$ cat src/rtl/apb_slave_regfile_pkg.sv
// Shared APB definitions: bus widths, completer FSM states and status register constants.
// Pairs with apb_slave_regfile; the optional PSLVERR output is controlled by APB_SLV_PSLVERR_EN.
package definesPkg;

    localparam int APB_ADDR_WIDTH = 32;
    localparam int APB_DATA_WIDTH = 32;

    typedef enum logic [1:0] {
        IDLE   = 2'd0,
        SETUP  = 2'd1,
        ACCESS = 2'd2
    } apb_slv_state_e;

    localparam int          STATUS_IDX     = 0;
    localparam logic [15:0] STATUS_CNT_MAX = 16'hFFFF;

    // Write counter increment that sticks at the maximum instead of wrapping.
    function automatic logic [15:0] sat_inc16(input logic [15:0] value);
        return (value == STATUS_CNT_MAX) ? value : value + 16'd1;
    endfunction

endpackage

$ cat src/rtl/apb_slave_regfile_reg_bank.sv
// Register storage for apb_slave_regfile: NUM_REGS words plus a read-only status word at index 0.
// Status word = {NUM_REGS[15:0], saturating count of committed writes}.
module apb_reg_bank
    import definesPkg::*;
#(
    parameter int NUM_REGS = 16,
    parameter int IDX_W    = $clog2(NUM_REGS)
) (
    input  logic                      i_clk,
    input  logic                      i_rst_n,
    input  logic                      i_wr_en,
    input  logic [IDX_W-1:0]          i_wr_idx,
    input  logic [APB_DATA_WIDTH-1:0] i_wr_data,
    input  logic [IDX_W-1:0]          i_rd_idx,
    output logic [APB_DATA_WIDTH-1:0] o_rd_data
);

    logic [APB_DATA_WIDTH-1:0] r_regs [NUM_REGS];
    logic [15:0]               r_wr_cnt;
    logic                      w_wr_ok;

    // Index 0 has no writable storage; a write there must neither land nor count.
    assign w_wr_ok = i_wr_en && (i_wr_idx != IDX_W'(STATUS_IDX));

    always_ff @(posedge i_clk or negedge i_rst_n) begin
        if (!i_rst_n) begin
            for (int i = 0; i < NUM_REGS; i++) begin
                r_regs[i] <= '0;
            end
            r_wr_cnt <= '0;
        end else if (w_wr_ok) begin
            r_regs[i_wr_idx] <= i_wr_data;
            r_wr_cnt         <= sat_inc16(r_wr_cnt);
        end
    end

    always_comb begin
        if (i_rd_idx == IDX_W'(STATUS_IDX)) begin
            o_rd_data = {16'(NUM_REGS), r_wr_cnt};
        end else begin
            o_rd_data = r_regs[i_rd_idx];
        end
    end

endmodule

$ cat src/rtl/apb_slave_regfile.sv
// APB completer terminating transfers in a local register bank, with WAIT_CYCLES wait states.
// Define APB_SLV_PSLVERR_EN to add PSLVERR for invalid addresses and writes to the status register.
module apb_slave_regfile
    import definesPkg::*;
#(
    parameter int NUM_REGS    = 16,
    parameter int WAIT_CYCLES = 0
) (
    input  logic                      apbClk,
    input  logic                      rst,
    input  logic                      PSEL,
    input  logic                      PENABLE,
    input  logic                      PWRITE,
    input  logic [APB_ADDR_WIDTH-1:0] PADDR,
    input  logic [APB_DATA_WIDTH-1:0] PWDATA,
    output logic [APB_DATA_WIDTH-1:0] PRDATA,
    output logic                      PREADY,
`ifdef APB_SLV_PSLVERR_EN
    output logic                      PSLVERR,
`endif
    output apb_slv_state_e            o_dbg_state
);

    localparam int IDX_W = $clog2(NUM_REGS);

    // Handshake: a transfer is a setup cycle (PSEL & !PENABLE) followed by access cycles
    // (PSEL & PENABLE); it completes in the single cycle PREADY is high, and dropping
    // PSEL or PENABLE while PREADY is low abandons it with no side effects.
    apb_slv_state_e            r_state;
    apb_slv_state_e            w_next_state;
    logic [3:0]                r_wait_cnt;
    logic [3:0]                w_next_wait_cnt;
    logic                      r_pready;
    logic [APB_DATA_WIDTH-1:0] r_prdata;
    logic [APB_ADDR_WIDTH-1:0] r_addr;
    logic                      r_write;
    logic [APB_DATA_WIDTH-1:0] r_wdata;

    logic                      w_capture;
    logic                      w_done;
    logic [APB_ADDR_WIDTH-1:0] w_op_addr;
    logic                      w_op_write;
    logic [APB_DATA_WIDTH-1:0] w_op_wdata;
    logic [IDX_W-1:0]          w_idx;
    logic                      w_valid;
    logic                      w_wr_en;
    logic                      w_rd_commit;
    logic [APB_DATA_WIDTH-1:0] w_bank_rd;
    logic [APB_DATA_WIDTH-1:0] w_rd_value;

    // A new setup phase is accepted when idle or in the completion cycle of the previous transfer.
    assign w_capture = ((r_state == IDLE) || r_pready) && PSEL && !PENABLE;

    // With no wait states the transfer completes off the setup-phase values, before they are latched.
    assign w_op_addr  = w_capture ? PADDR  : r_addr;
    assign w_op_write = w_capture ? PWRITE : r_write;
    assign w_op_wdata = w_capture ? PWDATA : r_wdata;

    assign w_idx   = w_op_addr[IDX_W+1:2];
    assign w_valid = (w_op_addr[1:0] == 2'b00) &&
                     (w_op_addr < APB_ADDR_WIDTH'(NUM_REGS * 4));

    always_comb begin
        w_next_state    = r_state;
        w_next_wait_cnt = r_wait_cnt;
        w_done          = 1'b0;
        case (r_state)
            IDLE: begin
                w_next_state = IDLE;
            end
            SETUP, ACCESS: begin
                if (r_pready) begin
                    w_next_state = IDLE;
                end else if (!(PSEL && PENABLE)) begin
                    w_next_state    = IDLE;
                    w_next_wait_cnt = 4'd0;
                end else begin
                    w_next_state    = ACCESS;
                    w_next_wait_cnt = r_wait_cnt - 4'd1;
                    w_done          = (r_wait_cnt == 4'd1);
                end
            end
            default: begin
                w_next_state    = IDLE;
                w_next_wait_cnt = 4'd0;
            end
        endcase
        if (w_capture) begin
            w_next_state    = SETUP;
            w_next_wait_cnt = 4'(WAIT_CYCLES);
            w_done          = (WAIT_CYCLES == 0);
        end
    end

    always_ff @(posedge apbClk or negedge rst) begin
        if (!rst) begin
            r_state    <= IDLE;
            r_wait_cnt <= 4'd0;
            r_pready   <= 1'b0;
            r_prdata   <= '0;
            r_addr     <= '0;
            r_write    <= 1'b0;
            r_wdata    <= '0;
        end else begin
            r_state    <= w_next_state;
            r_wait_cnt <= w_next_wait_cnt;
            r_pready   <= w_done;
            if (w_capture) begin
                r_addr  <= PADDR;
                r_write <= PWRITE;
                r_wdata <= PWDATA;
            end
            if (w_rd_commit) begin
                r_prdata <= w_rd_value;
            end
        end
    end

    assign w_wr_en    = w_done && w_op_write && w_valid &&
                        (w_idx != IDX_W'(STATUS_IDX));
    assign w_rd_value = w_valid ? w_bank_rd : '0;

`ifdef APB_SLV_PSLVERR_EN
    logic r_pslverr;
    logic w_err;

    // Erroring reads leave PRDATA untouched so they change no state at all.
    assign w_err       = !w_valid || (w_op_write && (w_idx == IDX_W'(STATUS_IDX)));
    assign w_rd_commit = w_done && !w_op_write && w_valid;

    always_ff @(posedge apbClk or negedge rst) begin
        if (!rst) begin
            r_pslverr <= 1'b0;
        end else begin
            r_pslverr <= w_done && w_err;
        end
    end

    assign PSLVERR = r_pslverr;
`else
    assign w_rd_commit = w_done && !w_op_write;
`endif

    apb_reg_bank #(
        .NUM_REGS (NUM_REGS),
        .IDX_W    (IDX_W)
    ) u_reg_bank (
        .i_clk     (apbClk),
        .i_rst_n   (rst),
        .i_wr_en   (w_wr_en),
        .i_wr_idx  (w_idx),
        .i_wr_data (w_op_wdata),
        .i_rd_idx  (w_idx),
        .o_rd_data (w_bank_rd)
    );

    assign PRDATA      = r_prdata;
    assign PREADY      = r_pready;
    assign o_dbg_state = r_state;

endmodule

$ cat config.mk
export PLATFORM = ihp-sg13g2
export DESIGN_NAME = apb_slave_regfile
export DESIGN_NICKNAME = d
export VERILOG_FILES = /design/src/rtl/apb_slave_regfile_pkg.sv /design/src/rtl/apb_slave_regfile_reg_bank.sv /design/src/rtl/apb_slave_regfile.sv
export SDC_FILE = /design/constraint.sdc
export NUM_CORES = 1
export LEC_CHECK = 0
export ABC_AREA = 1
export BUFFER_PORTS_ARGS = -buffer_cell sg13g2_buf_2
export CORE_MARGIN = 22
export CORE_UTILIZATION = 55
export DETAILED_ROUTE_END_ITERATION = 8
export PLACE_DENSITY = 0.79
export SYNTH_ARGS = -nofsm -noshare
export SYNTH_HDL_FRONTEND = slang
export SYNTH_SLANG_ARGS = --single-unit
$ cat constraint.sdc
create_clock -name apbClk -period 1.9 [get_ports apbClk]
set_input_delay 0.38 -clock apbClk [delete_from_list [all_inputs] [get_ports apbClk]]
set_output_delay 0.38 -clock apbClk [all_outputs]
set_load 0.05 [all_outputs]
==> results of run 1 <==
## final cells by class
class                           count  area share
Inverter                          277      0.0211
Sequential cell                   600       0.404
Timing Repair Buffer              991       0.189
Clock buffer                       97      0.0605
Multi-Input combinational cell   2695       0.325
## worst max-delay path, stage by stage (launching register included)
cell and delay, ps:
dfrbpq_2 180, inv_2 30, nor2b_2 140, buf_8 100
buf_8 60, buf_2 100, nor3_1 50, nor2_1 110
nand2_2 100, nor2_2 80, nand2_2 60, nor2_2 70
nand3_1 130, buf_4 130, buf_2 80, nor2_2 90
buf_1 150, buf_8 110, buf_2 90, nand3_1 140
nand2_1 90
## power by group
part / internal [W] / total [W] / switching, W
Sequential: 0.0174 / 0.0175 / 0.0000493
Combinational: 0.00183 / 0.00426 / 0.00243
Clock: 0.00741 / 0.0113 / 0.00387
Total: 0.0267 / 0.0330 / 0.00635
## layout by cell type (no fill, tap or decap), types with 3 or more instances in the layout
| cell | Yosys | routed |
|---|---|---|
| nand3_1 | 504 | 504 |
| a21oi_1 | 94 | 89 |
| nand2_2 | 313 | 497 |
| buf_16 | 60 | 139 |
| nand2_1 | 1139 | 955 |
| dfrbpq_1 | 600 | 597 |
| nand4_1 | 3 | 3 |
| nand2b_1 | 10 | 10 |
| xnor2_1 | 3 | 3 |
| nor2_2 | 20 | 57 |
| dfrbpq_2 | 0 | 3 |
| mux2_1 | 32 | 32 |
| nor2_1 | 288 | 251 |
| inv_1 | 274 | 272 |
| nor3_1 | 22 | 22 |
| buf_8 | 50 | 233 |
| a21oi_2 | 2 | 7 |
| o21ai_1 | 210 | 210 |
| buf_1 | 110 | 378 |
| nor2b_2 | 5 | 6 |
| buf_4 | 42 | 95 |
| nor2b_1 | 39 | 38 |
| buf_2 | 85 | 243 |
## metrics by stage
step	setup TNS (ps)	cells
floorplan	-16090	3919
global placement	-208480	4501
detailed placement	-250640	4505
CTS	-78610	4637
global route	-225790	4660
finish	-131630	4660
## cell families after synthesis
family	count (synthesis)
AOI/OAI and AO/OA	308
xor gates and xnor gates	4
buffers and inverters	624
DFF	600
muxes	32
and+or+nand+nor	2351
## repair_timing
item,in CTS,in global routing
pin swaps,60,22
setup buffers,36,25
gates resized for setup,142,93
endpoints found under the setup margin,527,529
## state kept, by name (all words and copies together) (netlist names)
| register | cells |
|---|---|
| r_wdata | 32 |
| o_dbg_state | 2 |
| PRDATA | 32 |
| r_write | 1 |
| u_reg_bank.r_regs | 480 |
| r_addr | 32 |
| r_wait_cnt | 4 |
| PREADY | 1 |
| u_reg_bank.r_wr_cnt | 16 |
## metal layers
| metal | global-route usage | up-vias | share of wire |
|---|---|---|---|
| Metal1 | - | 14300 | - |
| Metal2 | 0.332 | 13700 | 0.50 |
| Metal4 | 0.00915 | 15 | 0.087 |
| Metal5 | 0 | - | 0.00044 |
| Metal3 | 0.190 | 1571 | 0.41 |
## path summary, 6_finish.rpt
check,endpoint,slack (ps),depth (start not counted)
worst min register to register,u_reg_bank.r_regs[217],280,2
worst max register to register,u_reg_bank.r_regs[212],-360,20
max in group asynchronous,u_reg_bank.r_regs[382],790,4
min in group asynchronous,u_reg_bank.r_regs[94],500,2
worst min-delay path,r_addr[7],210,3
worst max-delay path,u_reg_bank.r_regs[212],-360,20
==> metrics, run 1 <==
crit path launch=PREADY; Period minus WS final=2260 ps; CTS Buf Count=92; clk root buf=buf_16; multiplexer share of the synthesized area=0.00970; CP Capture Type=register; setup ws final=-356 ps; Synth top cells by count=nand2_1, dfrbpq_1, nand3_1; area leader, netlist=dfrbpq_1; Tapcells=0; Layout Area Growth over Synthesis=21.6%; max-fanout violation count=1; XOR/XNOR share of the synthesized area=0.000970; post-layout util=0.672; CTS Buffer Depth=3; Yosys reg bits=600; register area=29400 um^2; clk sinks=600; max-cap violations=0; simple-gate area share of the yosys netlist=0.324; hold slack=206 ps; Die X=between 300 and 400 um; Power Density=approximately 450 nW/um^2; FMAX=443 MHz; Peak VDD IR=7.52 mV; first-pass GRT wire length=209000 um; pre-CTS setup slack=-747 ps; DRT iter0 DRCs=2237; most common cell in the synthesized netlist=nand2_1; post-synth top area share=0.491; Max-slew headroom=0.874; Synth Net Count=3988; failing checks=fanout limit, setup timing; Final Hold Fails=0; area of the multi-input gates=23700 um^2; Compound-Gate Fraction of Synth Area=0.0469; routed wire length=142000 um; WL Metal4=12300 um; Mean Syn Cell Area=15.3 um^2; IO buf count=103; die area=140000 um^2; Most used DFF post-synth=dfrbpq_1; Metal2 WL=71700 um; gpl congestion=about 0.50; Total Power=around 0.033 W; Worst-Skew Late Latency=350 ps; final-report setup violation count=between 500 and 600; instance area after placement=66400 um^2; outcome=finished with violations; Synth area leaders=dfrbpq_1, nand2_1, nand3_1, nand2_2, buf_16; RSZ-0062 raised after global routing=true; crit start category=register; Final Instance Area=a little over 70000 um^2; Placeable Area=108000 um^2; Final Cycle Share=1.19; worst path required time=2120 ps; Tot GR Track Use=0.129; Post-Syn Instances=3919; WL Metal3=57900 um; DR WL/cell=30.5 um; IO Count=104; total grt overflow=0; 1st-pass router iterations=7; Netlist cell types=32; H-tree depth=4; Layout fillers=4814; via count=29.5k; DRC Markers=0; P_leak=2880 nW; slew at the pin closest to its max-slew limit=316 ps; largest family of logic cells by synthesized area=simple AND/OR/NAND/NOR gates; Antenna Nets Post-Route=0; antenna violations before repair=0; CP max FO=8; synthesized cell area=59800 um^2; hold-fix buffer count after cts=0; clock-pin slew on the worst setup and hold paths=30 ps; pin count of the biggest net entering global routing=17; hpwl dp=slightly above 100000 um; post-synthesis sequential area ratio=0.491; share of cells above drive strength 1=0.276; synth warn=1; CTS tree=done; Final Max Slew Viols=0; NumNets Final=around 4.7k; HP Class=input port to register; row cnt=87; hold_sp=PADDR[7]; Initial Util=0.553; vias in the first global route=28.0k; critical path class=register to register; Max Clock Skew=26.0 ps; vias per inst=around 6.3; WP data arrival=2470 ps; ant diodes=0; r2r startpoint=PREADY; Die H=374 um
Power figures use the tool's default switching activity.
==> inputs of run 2 (changes only) <==
--- a/config.mk
+++ b/config.mk
@@ -10,7 +10,8 @@
 export CORE_MARGIN = 22
 export CORE_UTILIZATION = 55
 export DETAILED_ROUTE_END_ITERATION = 8
-export PLACE_DENSITY = 0.79
+export PLACE_DENSITY = 0.8
 export SYNTH_ARGS = -nofsm -noshare
 export SYNTH_HDL_FRONTEND = slang
+export SYNTH_HIERARCHICAL = 1
 export SYNTH_SLANG_ARGS = --single-unit
==> metrics, run 2 <==
instance area after placement=58800 um^2 (-11%); Hold Path End=r_wdata[30]; total grt overflow=0 (unchanged); hold-fix buffer count after cts=0 (unchanged); combinational share of power=0.143 (+0.014); clk root buf=buf_16; outcome=finished with violations; Max Clock Skew=8.81 ps (-17.1 ps); synth warn=4 (+3); CTS Buf Count=92 (unchanged); IO Count=104 (unchanged); Synth top cells by count=o21ai_1, dfrbpq_1, nand2_1; Worst R2R Path Depth=19 (-5.0%); most frequent cells in the layout=o21ai_1, dfrbpq_1, nand2_1; Final Hold Fails=0 (unchanged); number of flip-flops in the largest register=480 (unchanged); cell repeated most along the worst path=nand2_2; worst hold path depth=2 (-1); r2r startpoint=PREADY; Total Power=0.0335 W (+1.5%); FMAX=427 MHz (-3.7%); worst path required time=2070 ps (-50 ps); WP data arrival=2510 ps (+40 ps); failing checks=fanout limit, setup timing; Final Instance Area=68700 um^2 (-5.6%); Mean Syn Cell Area=16.5 um^2 (+8.1%); max-cap violations=0 (unchanged); Worst-Skew Late Latency=330 ps (-20 ps); post-synth top area share=0.578 (+0.0868); CTS tree=done; clk sinks=600 (unchanged); ant diodes=0 (unchanged); RSZ-0062 raised after global routing=true; Reg power frac=0.519 (-0.010); Setup TNS Final=-172870 ps (-41250 ps); Pint=0.0267 W (+0.32%); commonest non-fill, non-tap cell in the layout=o21ai_1; DR WL/cell=38.9 um (+28%); slew at the pin closest to its max-slew limit=335 ps (+19.3 ps); P_sw=0.00675 W (+6.4%); Layout Area Growth over Synthesis=35.0%; CP max FO=8 (unchanged); Reg with most FFs=u_reg_bank/r_regs; Switching Fraction=0.202 (+0.00928); gpl congestion=0.530 (+5.2%); synthesized cell area=50900 um^2 (-15%); routed wire length=150000 um (+5.5%); vias per inst=7.49 (+18%); worst r2r dst=u_reg_bank/r_regs[108]; Most used DFF post-synth=dfrbpq_1; H-tree depth=4 (unchanged); Max-slew headroom=0.866 (-0.00770); Tot GR Track Use=0.136 (+0.00698); die area=121000 um^2 (-13%); clock-pin slew on the worst setup and hold paths=30 ps (about the same); Die X=348 um (-6.9%); critical path class=register to register; Placeable Area=91900 um^2 (-15%); vias in the first global route=25.8k (-7.9%); first-pass GRT wire length=195000 um (-6.9%); pin count of the biggest net entering global routing=17 (unchanged); Synth Net Count=3149 (-21%); Final Cycle Share=1.23 (+0.0457); clock network fraction of total power=0.338 (-0.004); Initial Util=0.553 (+0.000894); HP Class=input port to register; Largest delay share family, worst path=simple AND/OR/NAND/NOR gates; most common cell in the synthesized netlist=o21ai_1; Netlist cell types=30 (-6.3%); NumNets Final=3915 (-17%); 1st-pass router iterations=5 (-2); row cnt=80 (-8.0%); area leader, netlist=dfrbpq_1; post-layout util=0.747 (+0.0756); CTS Buffer Depth=3 (unchanged); via count=28.8k (-2.5%); antenna violations before repair=0 (unchanged); Power Density=488 nW/um^2 (+7.5%); CP Capture Type=register; slowest stage cell, crit path=dfrbpq_2; P_leak=2220 nW (-23%); Post-Syn Instances=3080 (-21%); hpwl dp=88600 um (-14%); CP max stage delay=180 ps (about the same); share of cells above drive strength 1=0.220 (-0.0561); Yosys reg bits=600 (unchanged); Die H=348 um (-6.9%); crit path buf inv count=7 (-2); r2r setup slk=-440 ps (-90 ps); DRT iter0 DRCs=3096 (+38%); crit start category=register; Peak VDD IR=11.3 mV (+51%); hold_sp=PWDATA[30]; Synth area leaders=dfrbpq_1, o21ai_1, nand2_1, buf_1, mux2_1; Final Max Slew Viols=0 (unchanged); DRC Markers=0 (unchanged); post-synthesis sequential area ratio=0.578 (+0.0868); IO buf count=103 (unchanged); Period minus WS final=2340 ps (+86.8 ps); Antenna Nets Post-Route=0 (unchanged); max-fanout violation count=1 (unchanged); Tapcells=0 (unchanged); critical path cell sequence=inv_2 > nor2b_2 > nor2b_2 > buf_8 > buf_1 > o21ai_1 > nand2_1 > nor2_1 > nand2_2 > nor2_2 > nand2_2 > nor2_2 > inv_4 > nor3_2 > buf_1 > nand2_2 > buf_16 > buf_16 > o21ai_1; setup ws final=-443 ps (-86.8 ps); final-report setup violation count=528 (+0.96%)
-- run 2: worst register-to-register path, stage delays in order (launching register included) --
cell	delay, ps
dfrbpq_2	180
inv_2	20
nor2b_2	110
nor2b_2	60
buf_8	90
buf_1	90
o21ai_1	150
nand2_1	100
nor2_1	110
nand2_2	90
nor2_2	120
nand2_2	70
nor2_2	130
inv_4	70
nor3_2	150
buf_1	130
nand2_2	120
buf_16	140
buf_16	90
o21ai_1	150
-- run 2: timing repair --
action                                  4_1_cts  5_1_grt
endpoints found under the setup margin      528      529
pin swaps                                    59       68
setup buffers                                64       35
resized for setup                           249      280
-- run 2: final cells by class --
cell class              instances  area (um^2)
multi-input cells            2037        19000
repair buffers                939        14900
inverters                     176         1010
fillers                      3133        23200
flip-flops and latches        600        29400
clock buffers                  97         4400
-- run 2: worst max-delay path by stage --
stage | startpoint | endpoint | slack, ps | depth (start not counted)
after floorplan | PSEL | PRDATA[15] | -170 | 19
after global placement | PSEL | u_reg_bank/r_regs[253] | -740 | 20
after detailed placement | PSEL | PRDATA[6] | -800 | 18
after CTS | o_dbg_state[0] | u_reg_bank/r_regs[87] | -280 | 20
after global routing | PREADY | u_reg_bank/r_regs[108] | -590 | 19
final | PREADY | u_reg_bank/r_regs[108] | -440 | 19
-- run 2: through the flow --
stage	hold slack [ps]	cells	worst slack [ps]
6_report	263	3849	-443
3_3_place_gp	274	3670	-744
5_1_grt	209	3849	-595
2_1_floorplan	265	3080	-170
3_5_place_dp	278	3673	-795
4_1_cts	208	3830	-280
-- run 2: metal layers --
metal / routed length, um / vias up / global-route usage / part of all wire
Metal4: 24000 / 64 / 0.0208 / 0.16
Metal5: 399 / - / 0 / 0.0027
Metal2: 70400 / 13700 / 0.354 / 0.47
Metal1: - / 12300 / - / -
Metal3: 54900 / 2686 / 0.189 / 0.37
-- run 2: cells by family (layout without fill, tap and decap cells) --
group | after synthesis | count (layout) | synth area share
multiplexers | 75 | 75 | 0.0268
XOR/XNOR | 9 | 9 | 0.00257
AND/OR/NAND/NOR | 1071 | 1071 | 0.166
flip-flops | 600 | 600 | 0.578
buffers and inverters | 443 | 1212 | 0.0618
AO/OA/AOI/OAI | 882 | 882 | 0.164
-- run 2: power by group through the flow --
stage	sequential, W	clock, W	combinational (W)
after floorplan	0.0175	0	0.00222
after global placement	0.0175	0	0.00404
after detailed placement	0.0175	0	0.00414
after CTS	0.0174	0.0111	0.00444
after global routing	0.0174	0.0117	0.00502
final	0.0174	0.0113	0.00479
